This design was run with modified .lib files in place of the original ASAP7 PDK's. Gate delays, capacitances and power were changed (see the excerpt below), so these are not the results of the original ASAP7. The PDK's .lef, .gds and wire RC files are unchanged.

===== src/rtl/keccak_pad_axis.sv =====
// keccak_pad_axis: AXI-Stream pad10*1 padder for the Keccak/SHA-3 absorb path.
// Message beats pass through unchanged. After the last message byte the padder
// inserts the domain byte, zero-fills to the rate-block boundary and sets bit 7
// of the final block byte. Any padding beats and blocks are generated internally.
module keccak_pad_axis #(
    parameter int DATA_W     = 64,
    parameter int RATE_BYTES = 136
) (
    input  logic                             ACLK,
    input  logic                             ARESETN,
    input  logic [1:0]                       mode,
    input  logic [DATA_W-1:0]                s_axis_tdata,
    input  logic                             s_axis_tvalid,
    output logic                             s_axis_tready,
    input  logic                             s_axis_tlast,
    input  logic [$clog2(DATA_W/8+1)-1:0]    s_axis_tuser,
    output logic [DATA_W-1:0]                m_axis_tdata,
    output logic                             m_axis_tvalid,
    input  logic                             m_axis_tready,
    output logic                             m_axis_tlast
);

    localparam int BYTES = DATA_W / 8;
    localparam int BPB   = RATE_BYTES / BYTES;
    localparam int UW    = $clog2(BYTES + 1);
    localparam int CNT_W = (BPB > 1) ? $clog2(BPB) : 1;

    localparam logic [CNT_W-1:0]  CNT_LAST = CNT_W'(BPB - 1);
    localparam logic [UW-1:0]     N_FULL   = UW'(BYTES);
    localparam logic [DATA_W-1:0] END_BIT  = {8'h80, {(DATA_W-8){1'b0}}};

    typedef enum logic [1:0] {
        PASS,
        DS_PEND,
        FILL
    } state_t;

    state_t            state;
    logic [CNT_W-1:0]  cnt;
    logic [CNT_W-1:0]  cnt_next;
    logic [7:0]        ds_q;
    logic [7:0]        ds_now;
    logic              load;
    logic              accept;
    logic              blk_end;
    logic [UW-1:0]     n_bytes;
    logic              full_last;
    logic [DATA_W-1:0] last_data;
    logic [DATA_W-1:0] pend_data;
    logic [DATA_W-1:0] fill_data;

    assign load          = !m_axis_tvalid || m_axis_tready;
    assign s_axis_tready = (state == PASS) && load && ARESETN;
    assign accept        = s_axis_tvalid && s_axis_tready;
    // cnt is the block position of the next beat loaded into the output register.
    // Beats are never dropped, so this matches the count of output handshakes.
    assign blk_end       = (cnt == CNT_LAST);
    assign cnt_next      = blk_end ? '0 : cnt + 1'b1;

    // Domain-separation byte selected by the current mode input
    always_comb begin
        case (mode)
            2'd0:    ds_now = 8'h06;
            2'd1:    ds_now = 8'h1F;
            default: ds_now = 8'h01;
        endcase
    end

    // Candidate output beats: padded last beat, pending domain beat, fill beat
    always_comb begin
        n_bytes   = (s_axis_tuser >= N_FULL) ? N_FULL : s_axis_tuser;
        full_last = (n_bytes == N_FULL);
        last_data = '0;
        for (int unsigned i = 0; i < BYTES; i++) begin
            if (i < 32'(n_bytes))
                last_data[8*i +: 8] = s_axis_tdata[8*i +: 8];
            else if (i == 32'(n_bytes))
                last_data[8*i +: 8] = ds_now;
        end
        if (blk_end)
            last_data = last_data | END_BIT;
        pend_data = {{(DATA_W-8){1'b0}}, ds_q} | (blk_end ? END_BIT : '0);
        fill_data = blk_end ? END_BIT : '0;
    end

    // Padding FSM with the registered output stage
    always_ff @(posedge ACLK or negedge ARESETN) begin
        if (!ARESETN) begin
            state         <= PASS;
            cnt           <= '0;
            ds_q          <= 8'h06;
            m_axis_tvalid <= 1'b0;
            m_axis_tdata  <= '0;
            m_axis_tlast  <= 1'b0;
        end else if (load) begin
            case (state)
                PASS: begin
                    if (accept) begin
                        m_axis_tvalid <= 1'b1;
                        if (!s_axis_tlast) begin
                            m_axis_tdata <= s_axis_tdata;
                            m_axis_tlast <= 1'b0;
                            cnt          <= cnt_next;
                        end else begin
                            ds_q <= ds_now;
                            if (full_last) begin
                                // No room for the domain byte: it goes into its own beat.
                                m_axis_tdata <= s_axis_tdata;
                                m_axis_tlast <= 1'b0;
                                cnt          <= cnt_next;
                                state        <= DS_PEND;
                            end else begin
                                m_axis_tdata <= last_data;
                                m_axis_tlast <= blk_end;
                                cnt          <= cnt_next;
                                state        <= blk_end ? PASS : FILL;
                            end
                        end
                    end else begin
                        m_axis_tvalid <= 1'b0;
                        m_axis_tlast  <= 1'b0;
                    end
                end
                DS_PEND: begin
                    m_axis_tvalid <= 1'b1;
                    m_axis_tdata  <= pend_data;
                    m_axis_tlast  <= blk_end;
                    cnt           <= cnt_next;
                    state         <= blk_end ? PASS : FILL;
                end
                FILL: begin
                    m_axis_tvalid <= 1'b1;
                    m_axis_tdata  <= fill_data;
                    m_axis_tlast  <= blk_end;
                    cnt           <= cnt_next;
                    state         <= blk_end ? PASS : FILL;
                end
                default: begin
                    state <= PASS;
                end
            endcase
        end
    end

endmodule


===== config.mk =====
export PLATFORM = asap7
export DESIGN_NAME = keccak_pad_axis
export DESIGN_NICKNAME = d
export VERILOG_FILES = /design/src/rtl/keccak_pad_axis.sv
export SDC_FILE = /design/constraint.sdc
export NUM_CORES = 1
export LEC_CHECK = 0
export BC_NLDM_LIB_FILES = /design/modified/asap7sc7p5t_AO_RVT_FF_nldm_211120.lib /design/modified/asap7sc7p5t_INVBUF_RVT_FF_nldm_220122.lib /design/modified/asap7sc7p5t_OA_RVT_FF_nldm_211120.lib /design/modified/asap7sc7p5t_SIMPLE_RVT_FF_nldm_211120.lib /design/modified/asap7sc7p5t_SEQ_RVT_FF_nldm_220123.lib
export BUFFER_PORTS_ARGS = -buffer_cell BUFx4_ASAP7_75t_R
export CAP_MARGIN = 15
export CORE_UTILIZATION = 48
export CORNER = BC
export CTS_CLUSTER_DIAMETER = 5
export CTS_CLUSTER_SIZE = 16
export DETAILED_ROUTE_END_ITERATION = 10
export PLACE_DENSITY = 0.79
export SYNTH_ARGS = -nofsm -noshare
export SYNTH_HDL_FRONTEND = slang
export SYNTH_SLANG_ARGS = --single-unit

===== constraint.sdc =====
# times in ps, capacitances in fF
create_clock -name ACLK -period 210 [get_ports ACLK]
set_clock_uncertainty 10 [all_clocks]
set_input_delay 21 -clock ACLK [delete_from_list [all_inputs] [get_ports ACLK]]
set_output_delay 21 -clock ACLK [all_outputs]
set_load 0.5 [all_outputs]

===== asap7_excerpts/config.mk =====
# Excerpt of asap7/config.mk
# A value set with ?= is a default, which the design's own settings replace.
export DONT_USE_CELLS          = *x1p*_ASAP7* *xp*_ASAP7*
export DONT_USE_CELLS          += SDF* ICG*
export MIN_ROUTING_LAYER       ?= M2
export MIN_CLK_ROUTING_LAYER   ?= M4
export MAX_ROUTING_LAYER       ?= M7

===== asap7_excerpts/tech.lef =====
# Excerpt of asap7/lef/asap7_tech_1x_201209.lef
LAYER M2
  TYPE ROUTING ;
  DIRECTION HORIZONTAL ;
  WIDTH 0.018 ;
  PITCH 0.045 0.036 ;
END M2
LAYER M3
  TYPE ROUTING ;
  DIRECTION VERTICAL ;
  PITCH 0.036 ;
  WIDTH 0.018 ;
END M3
LAYER M4
  TYPE ROUTING ;
  DIRECTION HORIZONTAL ;
  PITCH 0.048 ;
  WIDTH 0.024 ;
END M4
LAYER M5
  TYPE ROUTING ;
  DIRECTION VERTICAL ;
  PITCH 0.048 ;
  WIDTH 0.024 ;
END M5
LAYER M6
  TYPE ROUTING ;
  DIRECTION HORIZONTAL ;
  PITCH 0.064 ;
  WIDTH 0.032 ;
END M6
LAYER M7
  TYPE ROUTING ;
  DIRECTION VERTICAL ;
  PITCH 0.064 ;
  WIDTH 0.032 ;
  TYPE ROUTING ;
  DIRECTION VERTICAL ;
END M7
# Excerpt of asap7/lef/asap7sc7p5t_28_R_1x_220121a.lef
SITE asap7sc7p5t
  CLASS CORE ;
  SIZE 0.054 BY 0.270 ;
END asap7sc7p5t

===== asap7_excerpts/setRC.tcl =====
# Excerpt of asap7/setRC.tcl
# kohm/um and fF/um, for estimates until the routed wires are extracted.
set_layer_rc -layer M2 -resistance 4.62311E-02 -capacitance 1.84542E-01
set_layer_rc -layer M3 -resistance 3.63251E-02 -capacitance 1.53955E-01
set_layer_rc -layer M4 -resistance 2.03083E-02 -capacitance 1.89434E-01
set_layer_rc -layer M5 -resistance 1.93005E-02 -capacitance 1.71593E-01
set_layer_rc -layer M6 -resistance 1.18619E-02 -capacitance 1.76146E-01
set_layer_rc -layer M7 -resistance 1.25311E-02 -capacitance 1.47030E-01
set_wire_rc -signal -resistance 3.23151E-02 -capacitance 1.73323E-01
set_wire_rc -clock -resistance 5.13971E-02 -capacitance 1.44549E-01

===== asap7_excerpts/modified/cells.lib =====
/* modified .lib (not the original values) */
/* An excerpt, not the whole library; the values are the modified ones that the flow read. It holds,
   for a selection of cell families, the type with the most instances after synthesis of the first
   run. It also covers part of the worst setup path after synthesis of the first run. Some of that
   path's arcs have their delay table, with only the index points near the path's slews and loads.
   Where several tables fit an arc's edges, the slowest sets its delay; tables that set no delay on
   this path are left out. The other tables are samples, cut to their first index points. Units and
   nominal conditions, the same in each file, are given once. Other cells, attributes and tables are
   omitted. */
/* /design/modified/asap7sc7p5t_AO_RVT_FF_nldm_211120.lib (modified) */
library (asap7sc7p5t_AO_RVT_FF_nldm_211120) {
  delay_model : table_lookup;
  capacitive_load_unit (1,ff);
  leakage_power_unit : "1pW";
  time_unit : "1ps";
  voltage_unit : "1V";
  nom_voltage : 0.77;
  lu_table_template (delay_template_7x7_x1) {
    variable_1 : input_net_transition;
    variable_2 : total_output_net_capacitance;
  }
  cell (AO21x1_ASAP7_75t_R) {
    area : 0.08748;
    leakage_power () {
      value : 101.699;
    }
    pin (Y) {
      direction : output;
      function : "(A1 * A2) + (B)";
      max_capacitance : 46.08;
      timing () {
        related_pin : "A1";
        timing_sense : positive_unate;
        timing_type : combinational;
        cell_rise (delay_template_7x7_x1) {
          index_1 ("5, 10, 20");
          index_2 ("0.72, 1.44");
          values ( \
            "12.7977, 15.1586", \
            "13.709, 16.0737", \
            "15.2177, 17.6257" \
          );
        }
      }
    }
    pin (A1) {
      direction : input;
      capacitance : 0.446406;
      rise_capacitance : 0.446406;
      fall_capacitance : 0.44035;
    }
    pin (A2) {
      direction : input;
      capacitance : 0.456605;
      rise_capacitance : 0.456605;
      fall_capacitance : 0.456481;
    }
    pin (B) {
      direction : input;
      capacitance : 0.456813;
      rise_capacitance : 0.451309;
      fall_capacitance : 0.456813;
    }
  }
}
/* /design/modified/asap7sc7p5t_INVBUF_RVT_FF_nldm_220122.lib (modified) */
library (asap7sc7p5t_INVBUF_RVT_FF_nldm_211120) {
  lu_table_template (delay_template_7x7_x1) {
    variable_1 : input_net_transition;
    variable_2 : total_output_net_capacitance;
  }
  power_lut_template (power_template_7x7_x1) {
    variable_1 : input_transition_time;
    variable_2 : total_output_net_capacitance;
  }
  cell (BUFx2_ASAP7_75t_R) {
    area : 0.0729;
    leakage_power () {
      value : 72.1922;
    }
    pin (Y) {
      direction : output;
      function : "A";
      max_capacitance : 92.16;
      internal_power () {
        related_pin : "A";
        rise_power (power_template_7x7_x1) {
          index_1 ("5, 10, 20");
          index_2 ("1.44, 2.88");
          values ( \
            "0.254597, 0.266216", \
            "0.246976, 0.257093", \
            "0.240506, 0.247574" \
          );
        }
      }
    }
    pin (A) {
      direction : input;
      capacitance : 0.438552;
      rise_capacitance : 0.438552;
      fall_capacitance : 0.438297;
    }
  }
  cell (BUFx6f_ASAP7_75t_R) {
    area : 0.1458;
    pin (Y) {
      direction : output;
      function : "A";
      max_capacitance : 184.32;
      timing () {
        related_pin : "A";
        timing_sense : positive_unate;
        timing_type : combinational;
        cell_rise (delay_template_7x7_x1) {
          index_1 ("20, 40, 80");
          index_2 ("5.76, 11.52, 23.04");
          values ( \
            "22.1001, 25.9021, 32.9555", \
            "26.6776, 30.5748, 37.6258", \
            "32.6687, 36.6961, 43.7581" \
          );
        }
      }
    }
    pin (A) {
      direction : input;
      capacitance : 1.0132;
      rise_capacitance : 1.0132;
      fall_capacitance : 1.01051;
    }
  }
  cell (INVx1_ASAP7_75t_R) {
    area : 0.04374;
    leakage_power () {
      value : 43.3795;
    }
    pin (Y) {
      direction : output;
      function : "!A";
      max_capacitance : 46.08;
      timing () {
        related_pin : "A";
        timing_sense : negative_unate;
        timing_type : combinational;
        cell_rise (delay_template_7x7_x1) {
          index_1 ("5, 10, 20");
          index_2 ("0.72, 1.44, 2.88");
          values ( \
            "5.76583, 7.9582, 12.2512", \
            "7.40664, 9.8251, 14.0988", \
            "9.7287, 12.9412, 18.0032" \
          );
        }
      }
      internal_power () {
        related_pin : "A";
        rise_power (power_template_7x7_x1) {
          index_1 ("5, 10");
          index_2 ("0.72, 1.44");
          values ( \
            "0.129575, 0.13345", \
            "0.124758, 0.12709" \
          );
        }
      }
    }
    pin (A) {
      direction : input;
      capacitance : 0.519624;
      rise_capacitance : 0.519595;
      fall_capacitance : 0.519624;
    }
  }
}
/* /design/modified/asap7sc7p5t_OA_RVT_FF_nldm_211120.lib (modified) */
library (asap7sc7p5t_OA_RVT_FF_nldm_211120) {
  lu_table_template (delay_template_7x7_x1) {
    variable_1 : input_net_transition;
    variable_2 : total_output_net_capacitance;
  }
  cell (OA21x2_ASAP7_75t_R) {
    area : 0.10206;
    leakage_power () {
      value : 192.981;
    }
    pin (Y) {
      direction : output;
      function : "(A1 * B) + (A2 * B)";
      max_capacitance : 92.16;
    }
    pin (A1) {
      direction : input;
      capacitance : 0.420483;
      rise_capacitance : 0.414882;
      fall_capacitance : 0.420483;
    }
    pin (A2) {
      direction : input;
      capacitance : 0.440973;
      rise_capacitance : 0.440973;
      fall_capacitance : 0.440926;
    }
    pin (B) {
      direction : input;
      capacitance : 0.432698;
      rise_capacitance : 0.432698;
      fall_capacitance : 0.427891;
    }
  }
  cell (OA22x2_ASAP7_75t_R) {
    area : 0.1458;
    pin (Y) {
      direction : output;
      function : "(A1 * B1) + (A1 * B2) + (A2 * B1) + (A2 * B2)";
      max_capacitance : 92.16;
      timing () {
        related_pin : "A1";
        timing_sense : positive_unate;
        timing_type : combinational;
        when : "(!A2 * B1 * !B2)";
        cell_rise (delay_template_7x7_x1) {
          index_1 ("5, 10, 20, 40");
          index_2 ("1.44, 2.88");
          values ( \
            "19.9553, 22.9666", \
            "21.5419, 24.5867", \
            "25.1777, 28.1849", \
            "30.4069, 33.4878" \
          );
        }
      }
    }
    pin (A1) {
      direction : input;
      capacitance : 0.415354;
      rise_capacitance : 0.410155;
      fall_capacitance : 0.415354;
    }
    pin (A2) {
      direction : input;
      capacitance : 0.441722;
      rise_capacitance : 0.441516;
      fall_capacitance : 0.441722;
    }
    pin (B1) {
      direction : input;
      capacitance : 0.382978;
      rise_capacitance : 0.382978;
      fall_capacitance : 0.382743;
    }
    pin (B2) {
      direction : input;
      capacitance : 0.42038;
      rise_capacitance : 0.42038;
      fall_capacitance : 0.415902;
    }
  }
  cell (OAI21x1_ASAP7_75t_R) {
    area : 0.11664;
    pin (Y) {
      direction : output;
      function : "(!A1 * !A2) + (!B)";
      max_capacitance : 46.08;
      timing () {
        related_pin : "B";
        timing_sense : negative_unate;
        timing_type : combinational;
        when : "(!A1 * A2)";
        cell_fall (delay_template_7x7_x1) {
          index_1 ("5, 10, 20");
          index_2 ("2.88, 5.76");
          values ( \
            "12.9605, 19.8941", \
            "14.6343, 21.615", \
            "18.1277, 25.2128" \
          );
        }
      }
    }
    pin (A1) {
      direction : input;
      capacitance : 0.842663;
      rise_capacitance : 0.842663;
      fall_capacitance : 0.832946;
    }
    pin (A2) {
      direction : input;
      capacitance : 0.733666;
      rise_capacitance : 0.732775;
      fall_capacitance : 0.733666;
    }
    pin (B) {
      direction : input;
      capacitance : 0.937645;
      rise_capacitance : 0.937224;
      fall_capacitance : 0.937645;
    }
  }
}
/* /design/modified/asap7sc7p5t_SIMPLE_RVT_FF_nldm_211120.lib (modified) */
library (asap7sc7p5t_SIMPLE_RVT_FF_nldm_250407) {
  lu_table_template (delay_template_7x7) {
    variable_1 : input_net_transition;
    variable_2 : total_output_net_capacitance;
  }
  cell (AND2x2_ASAP7_75t_R) {
    area : 0.08748;
    cell_leakage_power : 131.601;
    leakage_power () {
      value : 131.601;
    }
    pin (Y) {
      direction : output;
      function : "(A * B)";
      max_capacitance : 92.16;
      timing () {
        related_pin : "A";
        timing_sense : positive_unate;
        timing_type : combinational;
        cell_rise (delay_template_7x7) {
          index_1 ("5, 10");
          index_2 ("1.44, 2.88, 5.76");
          values ( \
            "12.3142, 14.4228, 18.0601", \
            "13.1362, 15.2427, 18.8752" \
          );
        }
      }
    }
    pin (A) {
      direction : input;
      capacitance : 0.520285;
      rise_capacitance : 0.520285;
      fall_capacitance : 0.509897;
    }
    pin (B) {
      direction : input;
      capacitance : 0.53085;
      rise_capacitance : 0.530048;
      fall_capacitance : 0.53085;
    }
  }
  cell (NAND2x1_ASAP7_75t_R) {
    area : 0.08748;
    cell_leakage_power : 62.0694;
    leakage_power () {
      value : 62.0694;
    }
    pin (Y) {
      direction : output;
      function : "(!A) + (!B)";
      max_capacitance : 46.08;
      timing () {
        related_pin : "A";
        timing_sense : negative_unate;
        timing_type : combinational;
        cell_rise (delay_template_7x7) {
          index_1 ("5, 10, 20");
          index_2 ("0.72, 1.44, 2.88");
          values ( \
            "7.98759, 10.0499, 14.0588", \
            "9.6758, 11.7504, 15.7866", \
            "12.6631, 15.1316, 19.3269" \
          );
        }
      }
    }
    pin (A) {
      direction : input;
      capacitance : 0.787655;
      rise_capacitance : 0.787655;
      fall_capacitance : 0.763076;
    }
    pin (B) {
      direction : input;
      capacitance : 0.788801;
      rise_capacitance : 0.787626;
      fall_capacitance : 0.788801;
    }
  }
  cell (NOR2x1_ASAP7_75t_R) {
    area : 0.08748;
    cell_leakage_power : 35.7809;
    leakage_power () {
      value : 35.7809;
    }
    pin (Y) {
      direction : output;
      function : "(!A * !B)";
      max_capacitance : 46.08;
      timing () {
        related_pin : "A";
        timing_sense : negative_unate;
        timing_type : combinational;
        cell_rise (delay_template_7x7) {
          index_1 ("5, 10, 20");
          index_2 ("0.72, 1.44");
          values ( \
            "7.68816, 9.82867", \
            "9.06912, 11.278", \
            "10.8482, 13.4818" \
          );
        }
      }
    }
    pin (A) {
      direction : input;
      capacitance : 0.969602;
      rise_capacitance : 0.936948;
      fall_capacitance : 0.969602;
    }
    pin (B) {
      direction : input;
      capacitance : 0.982729;
      rise_capacitance : 0.982729;
      fall_capacitance : 0.980985;
    }
  }
  cell (OR3x1_ASAP7_75t_R) {
    area : 0.08748;
    cell_leakage_power : 64.0699;
    leakage_power () {
      value : 64.0699;
    }
    pin (Y) {
      direction : output;
      function : "(A) + (B) + (C)";
      max_capacitance : 46.08;
      timing () {
        related_pin : "C";
        timing_sense : positive_unate;
        timing_type : combinational;
        cell_fall (delay_template_7x7) {
          index_1 ("5, 10, 20, 40");
          index_2 ("0.72, 1.44, 2.88");
          values ( \
            "19.5506, 22.092, 26.3088", \
            "20.4262, 22.9666, 27.1822", \
            "22.1118, 24.6406, 28.8582", \
            "24.6374, 27.2497, 31.589" \
          );
        }
      }
    }
    pin (A) {
      direction : input;
      capacitance : 0.679843;
      rise_capacitance : 0.679843;
      fall_capacitance : 0.678566;
    }
    pin (B) {
      direction : input;
      capacitance : 0.637714;
      rise_capacitance : 0.625518;
      fall_capacitance : 0.637714;
    }
    pin (C) {
      direction : input;
      capacitance : 0.672119;
      rise_capacitance : 0.65849;
      fall_capacitance : 0.672119;
    }
  }
  cell (TIEHIx1_ASAP7_75t_R) {
    area : 0.04374;
    cell_leakage_power : 0.838901;
    leakage_power () {
      value : 0.838901;
    }
    pin (H) {
      direction : output;
      function : "1";
    }
  }
  cell (XOR2x2_ASAP7_75t_R) {
    area : 0.16038;
    cell_leakage_power : 182.955;
    leakage_power () {
      value : 182.955;
    }
    pin (Y) {
      direction : output;
      function : "(A * !B) + (!A * B)";
      max_capacitance : 92.16;
      timing () {
        related_pin : "B";
        timing_sense : non_unate;
        timing_type : combinational;
        cell_rise (delay_template_7x7) {
          index_1 ("10, 20");
          index_2 ("1.44, 2.88");
          values ( \
            "31.2323, 34.4619", \
            "34.8733, 38.1001" \
          );
        }
      }
    }
    pin (A) {
      direction : input;
      capacitance : 0.726953;
      rise_capacitance : 0.670665;
      fall_capacitance : 0.726953;
    }
    pin (B) {
      direction : input;
      capacitance : 0.78967;
      rise_capacitance : 0.78967;
      fall_capacitance : 0.784896;
    }
  }
}
/* /design/modified/asap7sc7p5t_SEQ_RVT_FF_nldm_220123.lib (modified) */
library (asap7sc7p5t_SEQ_RVT_FF_nldm_220123) {
  lu_table_template (delay_template_7x7) {
    variable_1 : input_net_transition;
    variable_2 : total_output_net_capacitance;
  }
  power_lut_template (passive_power_template_7x1) {
    variable_1 : input_transition_time;
  }
  cell (DFFASRHQNx1_ASAP7_75t_R) {
    area : 0.37908;
    leakage_power () {
      value : 308.887;
    }
    pin (QN) {
      direction : output;
      function : "IQN";
      max_capacitance : 46.08;
      timing () {
        related_pin : "CLK";
        timing_sense : non_unate;
        timing_type : rising_edge;
        cell_rise (delay_template_7x7) {
          index_1 ("5, 10");
          index_2 ("0.72, 1.44");
          values ( \
            "50.9826, 55.8566", \
            "53.0734, 57.9614" \
          );
        }
      }
    }
    pin (CLK) {
      direction : input;
      capacitance : 0.432711;
      rise_capacitance : 0.432711;
      fall_capacitance : 0.432544;
      internal_power () {
        when : "(!D * !RESETN * !SETN * !QN)";
        rise_power (passive_power_template_7x1) {
          index_1 ("5, 10");
          values ( \
            "0.371295, 0.365923" \
          );
        }
      }
    }
    pin (D) {
      direction : input;
      capacitance : 0.536149;
      rise_capacitance : 0.536149;
      fall_capacitance : 0.533639;
    }
    pin (RESETN) {
      direction : input;
      capacitance : 0.690502;
      rise_capacitance : 0.690502;
      fall_capacitance : 0.688261;
    }
    pin (SETN) {
      direction : input;
      capacitance : 1.00144;
      rise_capacitance : 0.999415;
      fall_capacitance : 1.00144;
    }
    ff (IQN,IQNN) {
      clear : "!SETN";
      clocked_on : "CLK";
      next_state : "!D";
      preset : "!RESETN";
    }
  }
}

# results with the modified .lib
# After elaboration in Yosys (flattened, before gate mapping)
# Cells that the tools add are included.
# Widths: inputs -> output; s select.
# word_totals
wordCells,85
input_bits,75
ff_bits,81
output_inout_bits,67
# classes
muxes,38
n_eq_ne,14
reduce_logical,16
magnitude_cmp,9
bitwise_logic,1
n_addsub,1
# ops
operator,n
$mux 64,5
$pmux 64 s3,1
$mux 8,8
$or 8x64->64,1
$mux 5,10
$pmux 5 s2,2
$eq 3x4->1 const A,4
$lt 3x4->1 const A,4
$reduce_and 3->1,3
$eq 2x4->1 const A,2
$lt 1x4->1 const A,2
$lt 2x4->1 const A,2
$mux 2,4
$add 5x1->5 const B,1
$eq 5x5->1 const B,1
$eq 1x4->1 const A,1
$eq 2x1->1 const B,2
$eq 4x4->1 const B,1
$ge 4x4->1 const B,1
$logic_not 2->1,2
$logic_not 4->1,1
$mux 1,4
$mux 4,1
$ne 2x2->1 const B,2
11 further kinds,14

# Longest topological paths before layout
# Gate-level depths: netlist of the first run.
# depth
word_depth,10
depth_mapped,7
ltp_nobuf,4

# Worst setup path after synthesis of the first run
# OpenSTA, ideal clock, no wires.
# synth_timing
kind,flip-flop to flip-flop
from,reg state[0]
to,reg cnt[2]
required_ps,179.6
stages_incl_launch_ff,7
t_arrival_ps,190.5
slack_ps,-11.0
period_less_slack_ps,221.0
n_path_buf,2
setup_time_ps,20.4
path_cell_list,DFFASRHQNx1 BUFx6f OA22x2 OAI21x1 BUFx6f OR3x1 XOR2x2
# synth_via
elab_chain_len,6
word_cells_on_any_way,11
classes_between,3 x eq/ne; 1 x mux; 7 x reduce/logical
# synth_lines
item,line_no,source
"start, declared",38,state_t state;
"start signal, assigned",116,state <= blk_end ? PASS : FILL;
"start signal, assigned",129,state <= blk_end ? PASS : FILL;
"start signal, assigned",136,state <= blk_end ? PASS : FILL;
$logic_not 2->1,"53, 96",
$logic_and 1x1->1 (2 in a row),53,assign s_axis_tready = (state == PASS) && load && ARESETN;
$logic_and 1x1->1,54,assign accept = s_axis_tvalid && s_axis_tready;
$ne 2x2->1 (no source line),--,
$reduce_and 3->1 (no source line),--,
"end signal, assigned",103,cnt <= cnt_next;
"end signal, assigned",110,cnt <= cnt_next;
"end signal, assigned",115,cnt <= cnt_next;
"end, declared",39,logic [CNT_W-1:0] cnt;
# Several ways; a longest one is shown, not always the timed one.
# A chain may end at the register's enable or synchronous reset.

# Worst setup path in the final report of the first run
# layout_timing
from,reg m_axis_tvalid
to,reg m_axis_tdata[48]
# layout_via
elab_chain_len,7
# layout_lines
item,line_no,source
"start, declared",18,"output logic m_axis_tvalid,"
"start signal, assigned",92,m_axis_tvalid <= 1'b0;
"start signal, assigned",99,m_axis_tvalid <= 1'b1;
"start signal, assigned",120,m_axis_tvalid <= 1'b0;
$logic_not 1->1 *,52,assign load = !m_axis_tvalid || m_axis_tready;
$logic_or 1x1->1 *,52,
$logic_and 1x1->1 (2 in a row),53,
$logic_and 1x1->1,54,
$ne 2x2->1 (no source line),--,
$reduce_and 3->1 (no source line) *,--,
"end signal, assigned",101,m_axis_tdata <= s_axis_tdata;
"end signal, assigned",108,m_axis_tdata <= s_axis_tdata;
"end signal, assigned",113,m_axis_tdata <= last_data;
"end, declared",17,"output logic [DATA_W-1:0] m_axis_tdata,"
# Every way passes the cells marked *; elsewhere a longest branch is shown, timed or not.

# Use of the excerpt's cells after synthesis of the first run
# synth_cell_usage
lib_cell,n,area_um2
INVx1,79,3.455
DFFASRHQNx1,76,28.810
BUFx2,46,3.353
AO21x1,31,2.712
AND2x2,14,1.225
OA21x2,13,1.327
OAI21x1,9,1.050
NAND2x1,7,0.612
BUFx6f,6,0.875
OR3x1,6,0.525
OA22x2,3,0.437
NOR2x1,3,0.262
XOR2x2,2,0.321
TIEHIx1,1,0.044
other types (18),125,15.003
total,421,60.011

# Worst setup path after synthesis of the first run, arc by arc
# OpenSTA, ideal clock, no wires.
# synth_launch
kind,flip-flop to flip-flop
launch_clock_arrival_ps,0.0
# synth_path_arcs
lib_cell,arc,edge_in_out,input_transition_ps,fanout,output_load_fF,arc_delay_ps
DFFASRHQNx1,CLK to QN,rise to rise,0.0,1,1.01,50.9
BUFx6f,A to Y,rise to rise,21.4,10,6.54,22.9
OA22x2,A1 to Y,rise to rise,13.4,3,2.10,24.2
OAI21x1,B to Y,rise to fall,13.2,6,3.09,16.3
BUFx6f,A to Y,fall to fall,22.8,10,5.04,23.8
OR3x1,C to Y,fall to fall,10.6,2,1.29,22.6
XOR2x2,B to Y,fall to rise,12.1,1,0.54,30.0
# synth_path_end
t_arrival_ps,190.5
required_ps,179.6
slack_ps,-11.0

# results with the modified .lib
==> results of run 1 <==
==> synthesized netlist by cell type (all sizes together), types with 4 or more instances <==
cell type	instances
AO22	34
INV	80
AND5	8
AND3	7
OR3	6
BUF	58
AO32	26
AOI22	4
DFFASRHQN	76
OA211	6
NAND2	7
OR4	4
AND2	14
AO221	7
OAI21	9
OA21	13
AO21	31
AND4	13
==> state kept, by name (all words and copies together) (netlist names) <==
| register | flops |
|---|---|
| cnt | 5 |
| ds_q | 3 |
| m_axis_tdata | 64 |
| m_axis_tlast | 1 |
| m_axis_tvalid | 1 |
| state | 2 |
==> metrics by stage <==
stage | util, % | cell area [um^2] | worst slack [ps]
2_1_floorplan | - | 63.45 | -8.524
3_3_place_gp | 62.73 | 77.24 | -5.777
3_5_place_dp | 62.73 | 77.24 | -11.19
4_1_cts | 75.97 | 93.55 | -16.71
5_1_grt | 78.16 | 96.24 | -24.56
6_report | 78.16 | 96.24 | -22.44
==> power breakdown <==
group / total [mW] / internal (mW) / switching (mW)
clock network: 0.402 / 0.231 / 0.172
logic: 0.617 / 0.391 / 0.226
registers: 0.542 / 0.502 / 0.0394
total: 1.56 / 1.12 / 0.437
==> cell type report <==
cell class	count	share of cell area [%]
timing repair buffer	363	33.96
sequential	76	29.93
multi-input combinational	210	24.41
inverter	80	3.757
tie	76	3.454
tap	82	2.484
clock buffer	13	1.772
clock inverter	3	0.2272
==> cells by family (layout without fill, tap and decap cells) <==
logic type | after synthesis | count (layout) | synth area share (%)
buf+inv | 138 | 459 | 13.78
compound gates | 135 | 138 | 26.38
flops | 76 | 76 | 48.01
simple gates | 67 | 68 | 10.67
xor+xnor | 4 | 4 | 1.093
other cells | 1 | 76 | 0.07289
==> layout by cell type, fill, tap and decap left out, types with 12 or more instances in the layout <==
cell type      n
AND2x2        14
AND4x1        12
AO21x1        31
AO22x1        12
AO22x2        22
AO32x1        26
BUFx2        177
BUFx3         25
BUFx4        148
BUFx6f        19
DFFASRHQNx1   76
INVx1         76
OA21x2        15
TIEHIx1       76
==> layer usage <==
| metal | up-vias | track usage [%] | share of wire, % |
|---|---|---|---|
| M1 | 2175 | - | - |
| M2 | 3165 | 25.70 | 29 |
| M3 | 642 | 26.93 | 52 |
| M4 | 123 | 4.452 | 13 |
| M5 | 0 | 6.256 | 6.1 |
| M6 | 0 | 0 | 0 |
| M7 | - | 0 | 0 |
==> final timing paths <==
| path | from | to | slack, ps |
|---|---|---|---|
| setup / recovery | m_axis_tvalid | m_axis_tdata[48] | -22 |
| hold / removal | ARESETN | m_axis_tdata[58] | 2 |
| setup reg to reg | m_axis_tvalid | m_axis_tdata[48] | -22 |
| hold reg to reg | m_axis_tdata[51] | m_axis_tdata[51] | 38 |
| max in group asynchronous | ARESETN | ds_q[2] | 93 |
| min in group ACLK | s_axis_tuser[2] | m_axis_tdata[48] | 6 |
==> repair_timing <==
action	CTS	global route
endpoints found under the setup margin	62	78
hold endpoints to repair	70	31
gates resized for setup	44	15
gates cloned	12	2
hold buffers	145	32
pin swaps	32	8
setup buffers	14	3
==> results.sh, run 1 <==
export IMPL_period_minus_slack_ps=232.4
export IMPL_critPathLaunchType="register"
export IMPL_final_seq_area_um2=28.81
export IMPL_max_slew_margin_pct=38.45
export IMPL_wirelength_mm=1.921
export IMPL_violations="negative setup slack"
export IMPL_chipHeight_um=13.18
export IMPL_cp_end_kind="register"
export IMPL_synth_async_reset_ratio_pct=100.0
export IMPL_rsz0062_at_grt="yes"
export IMPL_initial_core_util_pct=48.73
export IMPL_period_share_pct=110.7
export IMPL_nFillCells=502
export IMPL_path_depth=6
export IMPL_dr_pass1_iters=4
export IMPL_synth_top_cell_area_share_pct=48.01
export IMPL_synthDistinctLibCells=32
export IMPL_ys_seq_elements=76
export IMPL_slowest_delay_ps=65
export IMPL_cts_htree_levels=3
export IMPL_nNetsFinal=891
export IMPL_diodes=0
export IMPL_route_detailed_drc=0
export IMPL_run_status="finished, violations left"
export IMPL_area_growth_pct=60.37
export IMPL_clk_pin_slew_ps=21
export IMPL_setup_viol=77
export IMPL_cts_root_buffer="BUFx4"
export IMPL_yosys_top_cells_area="DFFASRHQNx1, INVx1, BUFx2"
export IMPL_ys_seq_area_share_pct=48.01
export IMPL_postSynthAreaPerCell_um2=0.1425
export IMPL_drt_iter0_markers=164
export IMPL_io_buffers=141
export IMPL_cp_slowest_cell="DFFASRHQNx1"
export IMPL_irDropWorstVdd_uv=10480
export IMPL_hpwl_mm=1.119
export IMPL_r2r_cells=6
export IMPL_cpLargestDelayFamily="compound AO/OA/AOI/OAI gates"
export IMPL_dieWidth_um=13.18
export IMPL_grt_pass1_vias=5713
export IMPL_leakage_nw=59.18
export IMPL_grt_pass1_wl_mm=2.846
export IMPL_powerDensity_nw_per_um2=16220
export IMPL_wl_m3_um=999
export IMPL_worstPathCellList="BUFx3, OA22x2, OAI21x1, BUFx6f, NAND2x1, OA31x2"
export IMPL_clock_sinks=76
export IMPL_grt_max_degree=77
export IMPL_row_count=41
export IMPL_insertion_delay_ps=60
export IMPL_syn_area_um2=60.01
export IMPL_cts_made_buffers=9
export IMPL_synthCells=421
export IMPL_multiInputGateArea_um2=23.49
export IMPL_hold_class="in2async"
export IMPL_grt_overflow=0
export IMPL_critPathMaxFanout=8
export IMPL_hold_slack_ps=2.150
export IMPL_synthFlopType="DFFASRHQNx1"
export IMPL_fin_setup_tns_ps=-808.6
export IMPL_critPathKind="reg2reg"
export IMPL_dp_cells=681
export IMPL_yosysTopAreaCell="DFFASRHQNx1"
export IMPL_vias=6105
export IMPL_worst_slack_ps=-22.44
export IMPL_wl_per_cell_um=2.127
export IMPL_coreArea_um2=123.1
export IMPL_via_per_inst=6.761
export IMPL_maxSlewViolCount=0
export IMPL_cts_tree="done"
export IMPL_final_cells=903
export IMPL_gp_congestion=0.5711
export IMPL_clock_path_buffers=2
export IMPL_drive_gt1_share_pct=55.05
export IMPL_arrival_ps=265
export IMPL_max_cap_violations=0
export IMPL_ys_warn_count=1
export IMPL_grt_total_usage_pct=12.87
export IMPL_worstMarginPinSlew_ps=197.0
export IMPL_fmax_mhz=4302
export IMPL_crit_buf_inv=2
export IMPL_drt_m2_wl_um=549
export IMPL_dr_wl_m4_um=254
export IMPL_finalPower_mw=1.561
export IMPL_hold_violations=0
export IMPL_die_area_um2=173.7
export IMPL_antenna_left=0
export IMPL_cp_required_ps=243
export IMPL_pin_count=142
Power figures use the tool's default switching activity.
==> run 2, diff against run 1 <==
CORE_UTILIZATION = 57   (was 48)
PLACE_DENSITY = 0.87   (was 0.79)
clock period = 275 ps   (was 210 ps; I/O delays follow)
# results with the modified .lib
==> results.sh, run 2 (same netlist as run 1, synthesis figures left out) <==
export IMPL_diodes=0
export IMPL_nFillCells=431
export IMPL_worstMarginPinSlew_ps=233.3
export IMPL_fmax_mhz=3865
export IMPL_nNetsFinal=790
export IMPL_pin_count=142
export IMPL_hold_class="in2reg"
export IMPL_reg_largest_list="m_axis_tdata: 64 flops, cnt: 5 flops, ds_q: 3 flops"
export IMPL_finalPower_mw=0.9837
export IMPL_route_detailed_drc=0
export IMPL_grt_pass1_vias=5207
export IMPL_die_area_um2=150.3
export IMPL_hold_slack_ps=3.469
export IMPL_powerDensity_nw_per_um2=11510
export IMPL_grt_pass1_wl_mm=2.486
export IMPL_cts_tree="done"
export IMPL_cts_htree_levels=3
export IMPL_area_growth_pct=42.47
export IMPL_final_cell_mix="BUFx4, BUFx2, INVx1"
export IMPL_hpwl_mm=1.047
export IMPL_routed_top_layer="M5"
export IMPL_wl_m3_um=799
export IMPL_row_count=37
export IMPL_fin_setup_tns_ps=0
export IMPL_rsz0062_at_grt="no"
export IMPL_insertion_delay_ps=56
export IMPL_setup_viol=0
export IMPL_grt_total_usage_pct=12.84
export IMPL_cts_resized=0
export IMPL_dr_wl_m4_um=209
export IMPL_final_cells=792
export IMPL_drt_iter0_markers=168
export IMPL_largest_register_ff_count=64
export IMPL_max_cap_violations=0
export IMPL_vias=5419
export IMPL_dr_pass1_iters=4
export IMPL_critPathLaunchType="register"
export IMPL_coreArea_um2=102.0
export IMPL_grt_overflow=0
export IMPL_worst_slack_ps=16.28
export IMPL_irDropWorstVdd_uv=5881
export IMPL_cp_end_kind="register"
export IMPL_leakage_nw=50.48
export IMPL_via_per_inst=6.842
export IMPL_arrival_ps=290
export IMPL_initial_core_util_pct=58.86
export IMPL_clk_pin_slew_ps=31
export IMPL_final_common_cell="BUFx4"
export IMPL_period_share_pct=94.08
export IMPL_clock_path_buffers=2
export IMPL_run_status="finished clean"
export IMPL_gp_congestion=0.5622
export IMPL_max_flop_register="m_axis_tdata"
export IMPL_chipHeight_um=12.26
export IMPL_grt_max_degree=77
export IMPL_period_minus_slack_ps=258.7
export IMPL_maxSlewViolCount=0
export IMPL_io_buffers=141
export IMPL_drt_m2_wl_um=476
export IMPL_critPathKind="reg2reg"
export IMPL_place_ws_ps=18.64
export IMPL_max_slew_margin_pct=27.10
export IMPL_cp_required_ps=306
export IMPL_critPathMaxFanout=12
export IMPL_antenna_left=0
export IMPL_wirelength_mm=1.589
export IMPL_clock_sinks=76
export IMPL_drive_gt1_share_pct=46.80
export IMPL_hold_violations=0
export IMPL_cts_made_buffers=9
export IMPL_wl_per_cell_um=2.006
export IMPL_dp_cells=658
export IMPL_cts_root_buffer="BUFx2"
export IMPL_dieWidth_um=12.26
-- run 2: cell types whose count changed in the layout (fill, tap and decap cells not counted), sizes merged --
cell,change
BUF,-99
OA21,-2
OAI21,-1
AND4,-1
-- run 2: what timing repair did --
action	4_1_cts	5_1_grt
endpoints found under the hold margin	68	15
hold buffers	105	12
setup endpoints to repair	0	1
setup buffers	0	3
-- run 2: final timing paths --
path	startpoint	end	cells after the start	slack [ps]
max	state[1]	m_axis_tdata[59]	6	16
min	s_axis_tdata[42]	m_axis_tdata[42]	4	3
max reg2reg	state[1]	m_axis_tdata[59]	6	16
min reg2reg	m_axis_tdata[49]	m_axis_tdata[49]	1	41
max in group asynchronous	ARESETN	ds_q[2]	3	149
min in group asynchronous	ARESETN	m_axis_tvalid	3	4
-- run 2: critical path: stages (launching register included) --
cell and delay, ps:
DFFASRHQNx1 81, BUFx3 30, XNOR2x1 24, AND4x1 39
AND3x1 21, OA22x2 20, BUFx2 16
-- run 2: metal layers --
layer	GRT usage, %	vias to the layer above
M5	5.334	0
M7	0	-
M1	-	1963
M4	4.384	113
M6	0	0
M3	26.88	517
M2	26.41	2826
-- run 2: final cells by class --
type	instances	area (um^2)	area share, %
Multi-Input combinational cell	206	22.89	26.77
Tie cell	76	3.324	3.888
Clock inverter	3	0.2187	0.2558
Tap cell	74	2.158	2.524
Inverter	80	3.514	4.110
Timing Repair Buffer	266	23.74	27.76
Sequential cell	76	28.81	33.70
Clock buffer	11	0.8456	0.9891
-- run 2: where the power goes --
group	switching [mW]	internal, mW
clock network	0.124	0.0695
registers	0.0318	0.383
logic	0.146	0.229
total	0.302	0.682
-- run 2: stage by stage --
stage	area (um^2)	util [%]
floorplan	63.29	-
global placement	75.64	74.19
detailed placement	75.64	74.19
CTS	84.36	82.74
global route	85.50	83.86
finish	85.50	83.86
==> run 3, diff against run 2 <==
--- a/config.mk
+++ b/config.mk
@@ -9,10 +9,10 @@
 export BUFFER_PORTS_ARGS = -buffer_cell BUFx4_ASAP7_75t_R
 export CAP_MARGIN = 15
-export CORE_UTILIZATION = 57
+export CORE_UTILIZATION = 50
 export CORNER = BC
 export CTS_CLUSTER_DIAMETER = 5
 export CTS_CLUSTER_SIZE = 16
 export DETAILED_ROUTE_END_ITERATION = 10
-export PLACE_DENSITY = 0.87
+export PLACE_DENSITY = 0.78
 export SYNTH_ARGS = -nofsm -noshare
 export SYNTH_HDL_FRONTEND = slang
==> constraint.sdc (replaced) <==
# times in ps, capacitances in fF
create_clock -name ACLK -period 275 [get_ports ACLK]
set_clock_uncertainty 10 [all_clocks]
set_input_delay 13.75 -clock ACLK [delete_from_list [all_inputs] [get_ports ACLK]]
set_output_delay 13.75 -clock ACLK [all_outputs]
set_load 0.5 [all_outputs]
# results with the modified .lib
==> results.sh, run 3 (same netlist as run 1, synthesis figures left out) <==
export IMPL_via_per_inst=6.506
export IMPL_critPathLaunchType="register"
export IMPL_initial_core_util_pct=50.94
export IMPL_critPathMaxFanout=25
export IMPL_insertion_delay_ps=60
export IMPL_drt_iter0_markers=138
export IMPL_dieWidth_um=12.96
export IMPL_grt_overflow=0
export IMPL_die_area_um2=167.8
export IMPL_largest_register_ff_count=64
export IMPL_powerDensity_nw_per_um2=12010
export IMPL_pin_count=142
export IMPL_critPathKind="reg2reg"
export IMPL_cp_startpoint="m_axis_tvalid"
export IMPL_gp_congestion=0.5463
export IMPL_combPwrFrac_pct=36.7
export IMPL_reg2reg_slack_ps=14
export IMPL_final_cell_mix="BUFx2, BUFx4, INVx1"
export IMPL_leakage_nw=55.12
export IMPL_antenna_left=0
export IMPL_max_flop_register="m_axis_tdata"
export IMPL_period_minus_slack_ps=261.1
export IMPL_vias=5797
export IMPL_period_share_pct=94.94
export IMPL_run_status="finished, violations left"
export IMPL_clock_sinks=76
export IMPL_cts_root_buffer="BUFx4"
export IMPL_clock_path_buffers=2
export IMPL_chipHeight_um=12.96
export IMPL_maxSlewViolCount=0
export IMPL_grt_max_degree=78
export IMPL_wl_m3_um=868
export IMPL_coreArea_um2=117.8
export IMPL_worstMarginPinSlew_ps=174.1
export IMPL_rsz0062_at_grt="no"
export IMPL_fin_setup_tns_ps=0
export IMPL_cts_made_buffers=9
export IMPL_hold_slack_ps=-8.837
export IMPL_cts_tree="done"
export IMPL_dr_pass1_iters=4
export IMPL_drt_m2_wl_um=494
export IMPL_r2r_start="m_axis_tvalid"
export IMPL_irDropWorstVdd_uv=9907
export IMPL_cp_required_ps=310
export IMPL_grt_pass1_wl_mm=2.531
export IMPL_internal_power_mw=0.7937
export IMPL_hpwl_mm=1.092
export IMPL_cts_resized=0
export IMPL_violations="negative hold slack"
export IMPL_seq_power_share_pct=37.1
export IMPL_dpl_cell_area_um2=76.02
export IMPL_drive_gt1_share_pct=52.90
export IMPL_clockPowerShare_pct=26.2
export IMPL_setup_viol=0
export IMPL_max_slew_margin_pct=45.60
export IMPL_grt_pass1_vias=5249
export IMPL_reg_largest_list="m_axis_tdata: 64 flops, cnt: 5 flops, ds_q: 3 flops"
export IMPL_hold_class="in2async"
export IMPL_final_common_cell="BUFx2"
export IMPL_fin_area_um2=93.05
export IMPL_dr_wl_m4_um=216
export IMPL_diodes=0
export IMPL_final_util_pct=78.99
export IMPL_wirelength_mm=1.683
export IMPL_power_net_switching_mw=0.3242
export IMPL_grt_total_usage_pct=11.91
export IMPL_fmax_mhz=3830
export IMPL_nNetsFinal=881
export IMPL_area_growth_pct=55.05
export IMPL_row_count=40
export IMPL_arrival_ps=296
export IMPL_switching_share_pct=29.00
export IMPL_cts_htree_levels=3
export IMPL_cp_end_kind="register"
export IMPL_io_buffers=141
export IMPL_max_cap_violations=0
export IMPL_wl_per_cell_um=1.889
export IMPL_hold_violations=8
export IMPL_route_detailed_drc=0
export IMPL_clk_pin_slew_ps=23
==> run 3: cell types whose count changed in the layout (fill, tap and decap cells not counted) <==
| cell | previous run | this run |
|---|---|---|
| BUFx24 | 0 | 1 |
| INVx4 | 0 | 5 |
| BUFx2 | 127 | 208 |
| BUFx3 | 6 | 7 |
| BUFx6f | 2 | 1 |
| INVx3 | 3 | 1 |
| BUFx4 | 141 | 150 |
| BUFx4f | 1 | 0 |
==> run 3: per-stage QoR <==
stage / power, mW / std cells / setup WS, ps
6_report: 1.118 / 891 / 13.92
5_1_grt: 1.151 / 891 / 9.157
4_1_cts: 1.080 / 821 / 22.63
3_5_place_dp: 0.7460 / 667 / 38.94
3_3_place_gp: 0.7405 / 667 / 43.38
2_1_floorplan: 0.6521 / 496 / 54.04
==> run 3: power by group through the flow <==
stage	sequential, mW	clock, mW	combinational (mW)
2_1_floorplan	0.419	0	0.233
3_3_place_gp	0.423	0	0.318
3_5_place_dp	0.424	0	0.322
4_1_cts	0.414	0.293	0.373
5_1_grt	0.417	0.307	0.427
6_report	0.415	0.293	0.410
==> run 3: final timing paths <==
path | depth (start not counted) | to
worst max-delay path | 5 | m_axis_tdata[14]
worst min-delay path | 4 | m_axis_tdata[11]
worst max register to register | 5 | m_axis_tdata[14]
worst min register to register | 2 | m_axis_tdata[54]
max in group asynchronous | 4 | ds_q[2]
min in group ACLK | 5 | m_axis_tvalid
==> run 3: critical path, stage by stage (launching register included) <==
cell,delay [ps]
DFFASRHQNx1,75
OA22x2,34
OAI21x1,25
BUFx3,47
AO32x1,29
BUFx2,19
==> run 3: per-layer routing <==
layer	part of all wire [%]	GRT usage [%]
M2	29	24.17
M3	52	25.05
M4	13	3.733
M5	6.2	5.512
M6	0	0
M7	0	0
==> run 3: final cells by class <==
type | instances | area, um^2
Clock buffer | 10 | 1.356
Inverter | 80 | 3.514
Clock inverter | 6 | 0.5103
Tap cell | 80 | 2.333
Multi-Input combinational cell | 206 | 22.89
Timing Repair Buffer | 357 | 30.31
Sequential cell | 76 | 28.81
Fill cell | 498 | 24.76
Tie cell | 76 | 3.324
==> run 3: what timing repair did <==
action                                 CTS  global route
setup buffers                            0             0
hold buffers                           138            70
endpoints found under the hold margin  146           101
